===== src/rtl/sdram_line_loader.sv =====
// SDRAM-to-VGA line loader: fetches one shifted line, unpacks bytes, pads, streams to FIFO.
// Optional SDRAM_LINE_LOADER_WRAP_EN: wrap out-of-range coordinates instead of padding.
module sdram_line_loader #(
  parameter int H_PIX = 1024,
  parameter int V_LINES = 768,
  parameter int LINE_W = 13,
  parameter int OFFSET_W = 8,
  parameter int FRAME_ID_W = 6,
  parameter int ADDR_W = 25,
  parameter int MAX_OUTSTANDING = 4,
  parameter logic [7:0] BLANK_PIX = 8'h00
) (
  input  logic iCLK,
  input  logic iRST,
  input  logic [FRAME_ID_W-1:0] iFRAME_ID,
  input  logic iOFFSET_H_SIGN,
  input  logic [OFFSET_W-1:0] iOFFSET_H,
  input  logic iOFFSET_V_SIGN,
  input  logic [OFFSET_W-1:0] iOFFSET_V,
  input  logic [LINE_W-1:0] iVGA_LINE_TO_LOAD,
  input  logic iVGA_LOAD_TO_FIFO_REQ,
  input  logic iWAIT_REQUEST,
  output logic oRD_EN,
  output logic [ADDR_W-1:0] oRD_ADDR,
  input  logic [15:0] iRD_DATA,
  input  logic iRD_DATAVALID,
  output logic [7:0] oFIFO_WDATA,
  output logic oFIFO_WEN,
  input  logic iFIFO_WFULL,
  output logic oBUSY,
  output logic oLINE_DONE,
  output logic oOVERRUN
);

  localparam int HW = H_PIX / 2;
  localparam int PW = $clog2(H_PIX + 1);
  localparam int WW = $clog2(HW + 2);
  localparam int XW = (HW > 1) ? $clog2(HW) : 1;
  localparam int CW = $clog2(MAX_OUTSTANDING + 1);
  localparam int BW = $clog2(MAX_OUTSTANDING);

  typedef enum logic [2:0] {IDLE, SETUP, PRE, FETCH, POST, DONE} state_t;

  state_t state;
  logic req_d, edge_c, overrun;
  logic [FRAME_ID_W-1:0] f_lat;
  logic ohs_lat, ovs_lat;
  logic [OFFSET_W-1:0] oh_lat, ov_lat;
  logic [LINE_W-1:0] line_q;
  logic [ADDR_W-1:0] line_base;
  logic [XW-1:0] widx;
  logic [WW-1:0] words_left;
  logic [PW-1:0] pre_left, pix_left, post_left;
  logic hi;
  logic [CW-1:0] inflight, cnt;
  logic [BW-1:0] head, tail;
  logic [15:0] mem [MAX_OUTSTANDING];

  int si, ohv, st, npix, pre, post, words;
  logic [ADDR_W-1:0] base_c;

  always_comb begin
    si = int'(line_q) - (ovs_lat ? -int'(ov_lat) : int'(ov_lat));
    ohv = ohs_lat ? -int'(oh_lat) : int'(oh_lat);
`ifdef SDRAM_LINE_LOADER_WRAP_EN
    si = si % V_LINES;
    if (si < 0) si = si + V_LINES;
    st = (-ohv) % H_PIX;
    if (st < 0) st = st + H_PIX;
    pre = 0;
    post = 0;
    npix = H_PIX;
    // tail burst from st/2, then head burst re-reading the split word
    words = HW - st / 2 + (st + 1) / 2;
`else
    st = 0;
    pre = 0;
    post = 0;
    npix = 0;
    words = 0;
    if (si < 0 || si >= V_LINES || ohv >= H_PIX || -ohv >= H_PIX) begin
      pre = H_PIX;
    end else begin
      if (ohv >= 0) begin
        pre = ohv;
        npix = H_PIX - ohv;
      end else begin
        st = -ohv;
        npix = H_PIX + ohv;
        post = -ohv;
      end
      words = (st + npix + 1) / 2 - st / 2;
    end
`endif
    base_c = ADDR_W'(f_lat) * ADDR_W'(HW * V_LINES)
           + ADDR_W'(si) * ADDR_W'(HW);
  end

  logic avail, rd_c, acc, push, pop, wen_c;
  logic [15:0] cur;
  logic [7:0] wdata_c;

  always_comb begin
    edge_c = iVGA_LOAD_TO_FIFO_REQ && !req_d;
    avail = cnt != '0;
    cur = mem[head];
    wen_c = 1'b0;
    wdata_c = BLANK_PIX;
    unique case (state)
      PRE, POST: wen_c = !iFIFO_WFULL;
      FETCH: begin
        wen_c = avail && !iFIFO_WFULL;
        wdata_c = hi ? cur[15:8] : cur[7:0];
      end
      default: ;
    endcase
    rd_c = state == FETCH && words_left != '0
        && (int'(inflight) + int'(cnt) < MAX_OUTSTANDING);
    acc = rd_c && !iWAIT_REQUEST;
    push = iRD_DATAVALID && state != IDLE && inflight != '0;
    pop = state == FETCH && wen_c && (hi || pix_left == PW'(1));
  end

  function automatic logic [BW-1:0] nxt(input logic [BW-1:0] p);
    return (p == BW'(MAX_OUTSTANDING - 1)) ? '0 : p + 1'b1;
  endfunction

  always_ff @(posedge iCLK) begin
    if (push) mem[tail] <= iRD_DATA;
  end

  always_ff @(posedge iCLK) begin
    if (iRST) begin
      state <= IDLE;
      req_d <= 1'b0;
      overrun <= 1'b0;
      f_lat <= '0;
      ohs_lat <= 1'b0;
      oh_lat <= '0;
      ovs_lat <= 1'b0;
      ov_lat <= '0;
      line_q <= '0;
      line_base <= '0;
      widx <= '0;
      words_left <= '0;
      pre_left <= '0;
      pix_left <= '0;
      post_left <= '0;
      hi <= 1'b0;
      inflight <= '0;
      cnt <= '0;
      head <= '0;
      tail <= '0;
    end else begin
      req_d <= iVGA_LOAD_TO_FIFO_REQ;
      overrun <= edge_c && state != IDLE;
      inflight <= inflight + CW'(acc) - CW'(push);
      cnt <= cnt + CW'(push) - CW'(pop);
      if (push) tail <= nxt(tail);
      if (pop) head <= nxt(head);
      unique case (state)
        IDLE: if (edge_c) begin
          line_q <= iVGA_LINE_TO_LOAD;
          if (iVGA_LINE_TO_LOAD == '0) begin
            f_lat <= iFRAME_ID;
            ohs_lat <= iOFFSET_H_SIGN;
            oh_lat <= iOFFSET_H;
            ovs_lat <= iOFFSET_V_SIGN;
            ov_lat <= iOFFSET_V;
          end
          state <= SETUP;
        end
        SETUP: begin
          pre_left <= PW'(pre);
          pix_left <= PW'(npix);
          post_left <= PW'(post);
          words_left <= WW'(words);
          widx <= XW'(st / 2);
          hi <= st[0];
          line_base <= base_c;
          if (pre != 0) state <= PRE;
          else if (npix != 0) state <= FETCH;
          else if (post != 0) state <= POST;
          else state <= DONE;
        end
        PRE: if (wen_c) begin
          pre_left <= pre_left - 1'b1;
          if (pre_left == PW'(1))
            state <= (pix_left != '0) ? FETCH : DONE;
        end
        FETCH: begin
          if (acc) begin
            widx <= (widx == XW'(HW - 1)) ? '0 : widx + 1'b1;
            words_left <= words_left - 1'b1;
          end
          if (wen_c) begin
            hi <= ~hi;
            pix_left <= pix_left - 1'b1;
            if (pix_left == PW'(1))
              state <= (post_left != '0) ? POST : DONE;
          end
        end
        POST: if (wen_c) begin
          post_left <= post_left - 1'b1;
          if (post_left == PW'(1)) state <= DONE;
        end
        DONE: state <= IDLE;
        default: state <= IDLE;
      endcase
    end
  end

  assign oRD_EN = rd_c;
  assign oRD_ADDR = line_base + ADDR_W'(widx);
  assign oFIFO_WEN = wen_c;
  assign oFIFO_WDATA = wdata_c;
  assign oBUSY = state != IDLE && state != DONE;
  assign oLINE_DONE = state == DONE;
  assign oOVERRUN = overrun;

endmodule


===== config.mk =====
export PLATFORM = asap7
export DESIGN_NAME = sdram_line_loader
export DESIGN_NICKNAME = d
export VERILOG_FILES = /design/src/rtl/sdram_line_loader.sv
export SDC_FILE = /design/constraint.sdc
export NUM_CORES = 1
export LEC_CHECK = 0
export ABC_AREA = 0
export BUFFER_PORTS_ARGS = -buffer_cell BUFx2_ASAP7_75t_R
export CAP_MARGIN = 20
export CORE_UTILIZATION = 65
export CORNER = BC
export DETAILED_ROUTE_END_ITERATION = 7
export GPL_ROUTABILITY_DRIVEN = 0
export PLACE_DENSITY = 0.87
export REMOVE_ABC_BUFFERS = 1
export SETUP_SLACK_MARGIN = 2.0
export SLEW_MARGIN = 40
export SYNTH_ARGS = -nofsm -noshare
export SYNTH_HDL_FRONTEND = slang
export SYNTH_SLANG_ARGS = --single-unit
export TNS_END_PERCENT = 1

===== constraint.sdc =====
# times in ps, capacitances in fF
create_clock -name iCLK -period 730 [get_ports iCLK]
set_clock_uncertainty 10 [all_clocks]
set_input_delay 219 -clock iCLK [delete_from_list [all_inputs] [get_ports iCLK]]
set_output_delay 219 -clock iCLK [all_outputs]
set_load 1 [all_outputs]

==> results of run 1 <==
-- worst max-delay path: stages (launching register included) --
cell and delay, ps:
DFFHQNx1 90, OR3x1 42, AND2x2 19, FAx1 31, OR2x2 24, OA21x2 20
AOI221x1 15, OR4x2 43, OA21x2 21, XOR2x2 28, AND2x2 17, FAx1 19
MAJx2 25, INVx1 7, MAJx2 19, FAx1 17, FAx1 24, INVx1 14
OR3x1 22, OA21x2 14, XNOR2x2 20, OA21x2 14
-- worst paths after layout --
path	cells after the start	startpoint	endpoint	slack (ps)
setup reg to reg	21	ovs_lat	line_base[24]	162
setup / recovery	21	ovs_lat	line_base[24]	162
hold reg to reg	2	mem[2][5]	mem[2][5]	35
hold / removal	2	mem[2][5]	mem[2][5]	35
-- state kept, by name (all words and copies together), names as in the netlist, 2 cells and up, named ones only --
| signal | count |
|---|---|
| pre_left | 11 |
| mem | 64 |
| pix_left | 11 |
| ov_lat | 8 |
| cnt | 3 |
| line_base | 16 |
| line_q | 13 |
| words_left | 10 |
| widx | 9 |
| tail | 2 |
| post_left | 11 |
| state | 3 |
| inflight | 3 |
| head | 2 |
| oh_lat | 8 |
| f_lat | 6 |
-- kinds of logic (layout without fill, tap and decap cells) --
family | Yosys count | in the layout | share of synthesized area [%]
buf+inv | 224 | 261 | 7.832
flops | 187 | 187 | 32.26
compound gates | 385 | 385 | 26.66
fa+ha+maj | 15 | 15 | 1.553
xor+xnor | 76 | 76 | 7.220
simple gates | 455 | 455 | 24.47
-- power groups by stage --
| stage | combinational (mW) | clock (mW) | sequential (mW) |
|---|---|---|---|
| finish | 0.842 | 0.375 | 0.612 |
| global route | 0.875 | 0.387 | 0.618 |
| CTS | 0.835 | 0.375 | 0.612 |
| detailed placement | 0.830 | 0 | 0.626 |
| global placement | 0.818 | 0 | 0.625 |
| floorplan | 0.717 | 0 | 0.616 |
-- synth_stat cells (2+ instances only) --
| library cell | instances | area (um^2) |
|---|---|---|
| AND2x2 | 38 | 3.324 |
| AND3x1 | 57 | 4.986 |
| AND4x1 | 19 | 1.939 |
| AND5x1 | 5 | 0.5832 |
| AO21x1 | 77 | 6.736 |
| AO221x1 | 8 | 1.166 |
| AO22x1 | 5 | 0.6561 |
| AO32x1 | 2 | 0.2333 |
| AOI211x1 | 13 | 2.274 |
| AOI21x1 | 32 | 3.732 |
| AOI221x1 | 23 | 4.695 |
| BUFx2 | 92 | 6.707 |
| BUFx6f | 7 | 1.021 |
| DFFHQNx1 | 187 | 54.53 |
| FAx1 | 9 | 1.837 |
| INVx1 | 124 | 5.424 |
| MAJx2 | 6 | 0.7873 |
| NAND2x1 | 159 | 13.91 |
| NAND3x1 | 3 | 0.4811 |
| NOR2x1 | 52 | 4.549 |
| NOR3x1 | 3 | 0.4811 |
| OA211x2 | 102 | 11.90 |
| OA21x2 | 102 | 10.41 |
| OA22x2 | 4 | 0.5832 |
| OA31x2 | 2 | 0.4374 |
| OAI21x1 | 7 | 0.8165 |
| OAI22x1 | 3 | 0.4374 |
| OR2x2 | 19 | 1.662 |
| OR3x1 | 74 | 6.474 |
| OR4x1 | 18 | 1.837 |
| OR5x1 | 4 | 0.4666 |
| XNOR2x2 | 58 | 9.302 |
| XOR2x2 | 17 | 2.726 |
-- cells in the final DEF, fill, tap and decap left out, types with 18 or more instances in the layout --
cell	instances
AND2x2	38
AND4x1	19
AO21x1	77
OA211x2	102
INVx1	124
AND3x1	56
OR4x1	18
OA21x2	102
NOR2x1	52
OR3x1	71
XNOR2x2	58
OR2x2	19
BUFx2	96
AOI21x1	32
DFFHQNx1	186
AOI221x1	23
NAND2x1	159
-- routing by layer --
layer	routed length (um)	track usage (%)
M7	0	0
M6	0	0
M5	56	1.898
M4	316	2.928
M3	1630	24.98
M2	1155	26.83
-- stage by stage --
stage | instances | setup WS (ps) | util (%) | power (mW) | cell area [um^2]
final | 1497 | 162.2 | 70.94 | 1.829 | 181.9
after global routing | 1497 | 143.9 | 70.94 | 1.880 | 181.9
after CTS | 1495 | 160.8 | 70.83 | 1.823 | 181.6
after detailed placement | 1463 | 161.1 | 67.51 | 1.456 | 173.1
after global placement | 1461 | 169.7 | 67.18 | 1.443 | 172.2
after floorplan | 1242 | 184.1 | - | 1.333 | 161.2
-- area by class of cell --
cell class	instances	area, um^2	share of cell area (%)
Clock buffer	17	3.368	1.852
Clock inverter	15	5.147	2.830
Inverter	124	5.424	2.982
Multi-Input combinational cell	931	101.4	55.78
Sequential cell	187	54.54	29.99
Tap cell	118	3.441	1.892
Timing Repair Buffer	105	8.486	4.666
==> flow_metrics.env, run 1 <==
export IMPL_status="complete, no violations"
export IMPL_clkTransAtPathRegs_ps=17
export IMPL_netSwitchingPower_uw=709.3
export IMPL_num_vias=11890
export IMPL_diodes=0
export IMPL_grt_pass1_vias=11020
export IMPL_max_slew_worst_pin_slew_ps=184.6
export IMPL_power_leakage_nw=121.3
export IMPL_die_w_um=18.13
export IMPL_cts_max_level=4
export IMPL_whs_ps=35.27
export IMPL_grt_max_degree=69
export IMPL_floorplan_initialDensity_pct=65.94
export IMPL_grt_use_total_pct=11.68
export IMPL_dieHeight_um=18.13
export IMPL_row_count=59
export IMPL_syn_cell_area_um2=169.0
export IMPL_drt_total_wl_um=3158
export IMPL_cts_buffers=17
export IMPL_startpoint_type="flop"
export IMPL_cts_resized=0
export IMPL_critPathKind="flop to flop"
export IMPL_max_cap_viol_count=0
export IMPL_post_drt_via_cell_ratio=7.942
export IMPL_combinationalPowerShare_pct=46.0
export IMPL_synthArstFlopShare_pct=0
export IMPL_syn_mean_instance_area_um2=0.1260
export IMPL_critical_path_arrival_ps=615
export IMPL_crit_fanout=21
export IMPL_insertion_delay_ps=67
export IMPL_nets=1434
export IMPL_dr_pass1_iters=4
export IMPL_cts_hold_buf=0
export IMPL_avgRoutedWirePerCell_um=2.110
export IMPL_cts_setup_buffers=0
export IMPL_drive_above_1_share_pct=36.19
export IMPL_drv_slew=0
export IMPL_powerDensity_nw_per_um2=10060
export IMPL_internal_power_mw=1.120
export IMPL_port_buffers=96
export IMPL_ir_worst_vdd_mv=5.253
export IMPL_synth_seq_cells=187
export IMPL_max_freq_ghz=1.761
export IMPL_ys_seq_area_share_pct=32.26
export IMPL_end_kind="flop"
export IMPL_grt_setup_unrepaired="no"
export IMPL_slew_headroom_pct=42.31
export IMPL_power_frac_seq_pct=33.5
export IMPL_swShare_pct=38.77
export IMPL_ys_warn_count=1
export IMPL_cts_buffer_depth=2
export IMPL_root_buffer="BUFx4"
export IMPL_areaGrowthSynthToFinish_pct=7.591
export IMPL_synth_ff_type="DFFHQNx1"
export IMPL_period_share_pct=77.78
export IMPL_period_needed_ps=567.8
export IMPL_grt_first_pass_wirelength_um=5141
export IMPL_crit_required_ps=777
export IMPL_clkPwrFrac_pct=20.5
export IMPL_post_dp_hpwl_um=2134
export IMPL_cts_tree="built"
export IMPL_drt_iter0_drc=254
export IMPL_syn_inst=1342
export IMPL_hold_class="flop to flop"
export IMPL_hold_viol=0
export IMPL_finalSetupTns_ps=0
export IMPL_drtAntennaViolNets=0
export IMPL_setup_violations=0
export IMPL_fp_coreArea_um2=256.3
export IMPL_fp_dieArea_um2=328.5
export IMPL_cts_sinks=187
export IMPL_num_io_pins=97
export IMPL_grt_overflow=0
export IMPL_nFillCells=1273
export IMPL_yosysUniqueCellTypes=44
export IMPL_drc=0
Note: power is estimated with default switching activity, not from simulation.
==> inputs of run 2 (changes only) <==
--- a/config.mk
+++ b/config.mk
@@ -8,11 +8,11 @@
 export ABC_AREA = 0
 export BUFFER_PORTS_ARGS = -buffer_cell BUFx2_ASAP7_75t_R
 export CAP_MARGIN = 20
-export CORE_UTILIZATION = 65
+export CORE_UTILIZATION = 61
 export CORNER = BC
 export DETAILED_ROUTE_END_ITERATION = 7
 export GPL_ROUTABILITY_DRIVEN = 0
-export PLACE_DENSITY = 0.87
+export PLACE_DENSITY = 0.82
 export REMOVE_ABC_BUFFERS = 1
 export SETUP_SLACK_MARGIN = 2.0
 export SLEW_MARGIN = 40
==> constraint.sdc (replaced) <==
# times in ps, capacitances in fF
create_clock -name iCLK -period 585 [get_ports iCLK]
set_clock_uncertainty 10 [all_clocks]
set_input_delay 175.5 -clock iCLK [delete_from_list [all_inputs] [get_ports iCLK]]
set_output_delay 175.5 -clock iCLK [all_outputs]
set_load 1 [all_outputs]
==> flow_metrics.env, run 2 (same netlist as run 1, synthesis figures left out) <==
export IMPL_wl_m3_um=1590
export IMPL_final_cell_mix="DFFHQNx1, NAND2x1, INVx1"
export IMPL_die_w_um=18.65
export IMPL_grt_overflow=0
export IMPL_hold_class="flop to flop"
export IMPL_drt_iter0_drc=354
export IMPL_areaGrowthSynthToFinish_pct=7.815
export IMPL_nets=1442
export IMPL_max_slew_worst_pin_slew_ps=133.0
export IMPL_num_vias=11970
export IMPL_grt_max_degree=46
export IMPL_reg_top3="mem x64, line_base x16, line_q x13"
export IMPL_multi_input_area_um2=101.3
export IMPL_port_buffers=96
export IMPL_period_needed_ps=529.5
export IMPL_hp_start="mem[3][4]"
export IMPL_status="complete, no violations"
export IMPL_cts_tree="built"
export IMPL_clkTransAtPathRegs_ps=17
export IMPL_cts_max_level=4
export IMPL_drt_m2_wl_um=1208
export IMPL_setup_violations=0
export IMPL_cts_resized=0
export IMPL_grt_use_total_pct=11.08
export IMPL_ir_worst_vdd_mv=6.439
export IMPL_root_buffer="BUFx4"
export IMPL_num_io_pins=97
export IMPL_diodes=0
export IMPL_max_cap_viol_count=0
export IMPL_seq_area_um2=54.54
export IMPL_powerDensity_nw_per_um2=12390
export IMPL_post_dp_hpwl_um=2162
export IMPL_critPathKind="flop to flop"
export IMPL_fp_coreArea_um2=273.0
export IMPL_crit_fanout=8
export IMPL_floorplan_initialDensity_pct=61.91
export IMPL_drv_slew=0
export IMPL_grt_setup_unrepaired="no"
export IMPL_startpoint_type="flop"
export IMPL_row_count=61
export IMPL_r2r_start="ov_lat[0]"
export IMPL_power_leakage_nw=121.6
export IMPL_cts_hold_buf=0
export IMPL_cts_buffer_depth=2
export IMPL_slew_headroom_pct=58.44
export IMPL_worstHoldEndpoint="mem[3][4]"
export IMPL_rr_endpoint="line_base[24]"
export IMPL_nFillCells=1419
export IMPL_largest_reg_flops=64
export IMPL_max_freq_ghz=1.889
export IMPL_avgRoutedWirePerCell_um=2.101
export IMPL_layout_commonest_cell="DFFHQNx1"
export IMPL_grt_pass1_vias=10780
export IMPL_post_drt_via_cell_ratio=7.935
export IMPL_drc=0
export IMPL_critical_path_arrival_ps=575
export IMPL_utilization_pct=66.74
export IMPL_drt_total_wl_um=3170
export IMPL_cts_sinks=187
export IMPL_end_kind="flop"
export IMPL_fp_dieArea_um2=347.7
export IMPL_reg2reg_slack_ps=55
export IMPL_grt_first_pass_wirelength_um=5111
export IMPL_top_register="mem"
export IMPL_period_share_pct=90.52
export IMPL_drtAntennaViolNets=0
export IMPL_insertion_delay_ps=67
export IMPL_finalSetupTns_ps=0
export IMPL_dr_pass1_iters=4
export IMPL_whs_path_depth=2
export IMPL_wl_m4_um=298
export IMPL_reg2reg_depth=21
export IMPL_hold_viol=0
export IMPL_cts_buffers=17
export IMPL_drive_above_1_share_pct=36.48
export IMPL_crit_required_ps=631
export IMPL_dieHeight_um=18.65
export IMPL_cts_setup_buffers=0
==> run 2: changes by cell type in the layout (fill, tap and decap cells not counted) <==
| cell | delta |
|---|---|
| BUFx3 | +6 |
| CKINVDCx14 | -3 |
| BUFx6f | +2 |
| CKINVDCx6p67 | +2 |
| CKINVDCx9p33 | +2 |
| BUFx12f | +1 |
| BUFx16f | -1 |
| CKINVDCx10 | -1 |
| CKINVDCx12 | -1 |
| INVx5 | +1 |
| INVx6 | +1 |
| INVx8 | -1 |
| NAND3x1 | +1 |
| NAND3x2 | -1 |
==> run 2: area by class of cell <==
cell class,instances,area share [%]
Multi-Input combinational cell,931,55.60
Sequential cell,187,29.93
Timing Repair Buffer,113,5.072
Inverter,124,2.976
Clock inverter,15,2.624
Tap cell,122,1.952
Clock buffer,17,1.848
==> run 2: report_power, final <==
group	leakage (nW)	internal (mW)	switching (mW)
combinational	87.8	0.540	0.510
sequential	28.4	0.656	0.109
clock	5.33	0.197	0.247
==> run 2: worst max path at each step <==
| stage | slack [ps] | cells after the start | endpoint | start |
|---|---|---|---|---|
| final | 55 | 21 | line_base[24] | ov_lat[0] |
| after CTS | 56 | 21 | line_base[24] | ov_lat[0] |
| after detailed placement | 59 | 21 | line_base[24] | ov_lat[0] |
| after global placement | 65 | 21 | line_base[24] | ov_lat[0] |
| after global routing | 35 | 21 | line_base[24] | ov_lat[0] |
| after floorplan | 39 | 21 | line_base[24] | ovs_lat |
==> run 2: through the flow <==
| step | instances | area [um^2] | power (mW) | setup WS [ps] | hold slack, ps |
|---|---|---|---|---|---|
| 2_1_floorplan | 1242 | 161.2 | 1.664 | 39.09 | 32.96 |
| 3_3_place_gp | 1471 | 172.9 | 1.805 | 64.91 | 34.89 |
| 3_5_place_dp | 1473 | 173.5 | 1.814 | 58.79 | 34.71 |
| 4_1_cts | 1505 | 181.7 | 2.249 | 56.40 | 35.29 |
| 5_1_grt | 1509 | 182.2 | 2.322 | 35.03 | 36.12 |
| 6_report | 1509 | 182.2 | 2.258 | 55.49 | 35.06 |
==> run 2: critical path, stage by stage, from the launching register on <==
cell	delay (ps)
DFFHQNx1	61
OR3x1	32
AND2x2	19
FAx1	31
OR2x2	25
OA21x2	20
AOI221x1	15
OR4x2	43
OA21x2	21
XOR2x2	27
AND2x2	18
FAx1	21
MAJx2	26
INVx1	7
MAJx2	19
FAx1	17
FAx1	23
INVx1	14
OR3x1	21
OA21x2	13
XNOR2x2	20
OA21x2	14
==> run 2: metal layers <==
metal  up-vias  GRT usage [%]  part of all wire (%)
M1        4696              -                     -
M2        6571          26.15                    38
M3         635          22.78                    50
M4          72          2.832                   9.4
M5           0          2.227                   2.3
M6           0              0                     0
M7           -              0                     0
==> inputs of run 3 (changes only) <==
--- a/config.mk
+++ b/config.mk
@@ -5,7 +5,7 @@
 export SDC_FILE = /design/constraint.sdc
 export NUM_CORES = 1
 export LEC_CHECK = 0
-export ABC_AREA = 0
+export ABC_AREA = 1
 export BUFFER_PORTS_ARGS = -buffer_cell BUFx2_ASAP7_75t_R
 export CAP_MARGIN = 20
 export CORE_UTILIZATION = 61
==> flow_metrics.env, run 3 <==
export IMPL_hold_viol=0
export IMPL_syn_inst=1437
export IMPL_cts_buffers=17
export IMPL_drc=0
export IMPL_crit_fanout=19
export IMPL_finalSetupTns_ps=0
export IMPL_cts_setup_buffers=0
export IMPL_cts_hold_buf=0
export IMPL_insertion_delay_ps=66
export IMPL_critPathKind="flop to output port"
export IMPL_ys_seq_area_share_pct=31.39
export IMPL_reg_top3="mem x64, line_base x16, line_q x13"
export IMPL_status="complete, no violations"
export IMPL_fin_area_um2=186.6
export IMPL_post_dp_hpwl_um=2366
export IMPL_clkTransAtPathRegs_ps=15
export IMPL_final_cell_mix="DFFHQNx1, NAND2x1, NOR2x1"
export IMPL_reg2reg_depth=20
export IMPL_grt_first_pass_wirelength_um=5364
export IMPL_max_cap_viol_count=0
export IMPL_crit_required_ps=400
export IMPL_die_w_um=18.88
export IMPL_cts_tree="built"
export IMPL_largest_reg_flops=64
export IMPL_reg2reg_slack_ps=101
export IMPL_grt_pass1_vias=11250
export IMPL_cts_resized=0
export IMPL_placed_cell_area_um2=179.1
export IMPL_yosysUniqueCellTypes=39
export IMPL_fp_dieArea_um2=356.3
export IMPL_ir_worst_vdd_mv=4.437
export IMPL_setup_violations=0
export IMPL_top_register="mem"
export IMPL_end_kind="output port"
export IMPL_finalNonFillerCells=1620
export IMPL_crit_start="state[1]"
export IMPL_floorplan_initialDensity_pct=61.60
export IMPL_dp_cells=1588
export IMPL_avgRoutedWirePerCell_um=2.030
export IMPL_r2r_start="ov_lat[0]"
export IMPL_grt_use_total_pct=11.37
export IMPL_grt_overflow=0
export IMPL_synth_seq_cells=187
export IMPL_yosysTopAreaCellShare_pct=31.39
export IMPL_crit_end="oFIFO_WEN"
export IMPL_ys_warn_count=1
export IMPL_period_needed_ps=511.6
export IMPL_nets=1551
export IMPL_cts_buffer_depth=2
export IMPL_diodes=0
export IMPL_dr_pass1_iters=4
export IMPL_synth_top_area_cell="DFFHQNx1"
export IMPL_layout_commonest_cell="DFFHQNx1"
export IMPL_row_count=62
export IMPL_critical_path_arrival_ps=326
export IMPL_synthTopCellsByArea="DFFHQNx1, NAND2x1, NOR2x1"
export IMPL_slew_headroom_pct=49.64
export IMPL_drv_slew=0
export IMPL_syn_cell_area_um2=173.7
export IMPL_fp_coreArea_um2=282.0
export IMPL_hold_class="flop to flop"
export IMPL_total_power_mw=2.326
export IMPL_nFillCells=1472
export IMPL_period_share_pct=87.45
export IMPL_syn_mean_instance_area_um2=0.1209
export IMPL_cts_sinks=187
export IMPL_num_vias=12130
export IMPL_synth_commonest_cells="DFFHQNx1, NAND2x1, NOR2x1, AO21x1, INVx1"
export IMPL_startpoint_type="flop"
export IMPL_max_freq_ghz=1.955
export IMPL_whs_ps=33.38
export IMPL_synthArstFlopShare_pct=0
export IMPL_power_leakage_nw=121.1
export IMPL_areaGrowthSynthToFinish_pct=7.410
export IMPL_port_buffers=96
export IMPL_post_drt_via_cell_ratio=7.488
export IMPL_drtAntennaViolNets=0
export IMPL_drive_above_1_share_pct=27.14
export IMPL_drt_iter0_drc=243
export IMPL_num_io_pins=97
export IMPL_dieHeight_um=18.88
export IMPL_rr_endpoint="line_base[24]"
export IMPL_grt_max_degree=80
export IMPL_synthMostInstantiatedCell="DFFHQNx1"
export IMPL_max_slew_worst_pin_slew_ps=161.1
export IMPL_synth_ff_type="DFFHQNx1"
export IMPL_drt_total_wl_um=3289
export IMPL_grt_setup_unrepaired="no"
export IMPL_cts_max_level=4
export IMPL_powerDensity_nw_per_um2=12470
export IMPL_root_buffer="BUFx4"
==> run 3: worst min path at each step <==
stage	slack, ps	start	cells after the start	endpoint
global route	35	words_left[8]	1	words_left[8]
CTS	33	words_left[8]	1	words_left[8]
global placement	32	words_left[8]	1	words_left[8]
detailed placement	32	words_left[8]	1	words_left[8]
finish	33	words_left[8]	1	words_left[8]
floorplan	30	words_left[8]	1	words_left[8]
==> run 3: report_power, final <==
part | internal, mW | switching (mW) | total (mW)
clock network | 0.215 | 0.229 | 0.444
registers | 0.684 | 0.110 | 0.794
logic | 0.492 | 0.597 | 1.09
==> run 3: per-layer routing <==
| metal | wire (um) | up-vias | global-route usage, % |
|---|---|---|---|
| M4 | 319 | 85 | 2.779 |
| M3 | 1607 | 656 | 22.97 |
| M1 | - | 4856 | - |
| M7 | 5 | - | 0.1570 |
| M6 | 4 | 2 | 0 |
| M2 | 1268 | 6527 | 26.68 |
| M5 | 84 | 4 | 2.781 |
==> run 3: metrics by stage <==
| stage | utilization (%) | setup WS, ps |
|---|---|---|
| final | 66.17 | 73.39 |
| after global routing | 66.17 | 63.31 |
| after CTS | 66.17 | 77.73 |
| after detailed placement | 63.50 | 106.0 |
| after global placement | 63.47 | 109.6 |
| after floorplan | - | 59.09 |
==> run 3: area by class of cell <==
| cell class | count | area, um^2 | share of cell area, % |
|---|---|---|---|
| timing repair buffer | 103 | 7.611 | 4.078 |
| clock buffer | 19 | 3.922 | 2.102 |
| sequential | 187 | 54.53 | 29.22 |
| tap | 124 | 3.616 | 1.938 |
| inverter | 157 | 6.998 | 3.750 |
| multi-input combinational | 1017 | 106.3 | 56.98 |
| clock inverter | 13 | 3.601 | 1.930 |
==> run 3: kinds of logic after synthesis <==
kind of cell	synth area share [%]
simple gates	27.61
compound gates	26.36
buf+inv	7.444
flops	31.39
xor+xnor	5.916
fa+ha+maj	1.284
==> run 3: worst max-delay path, stage by stage, from the launching register on <==
cell	delay, ps
DFFHQNx1	58
INVx1	38
AND3x1	25
BUFx3	24
INVx1	43
AO21x1	28
AOI21x1	16
BUFx2	18
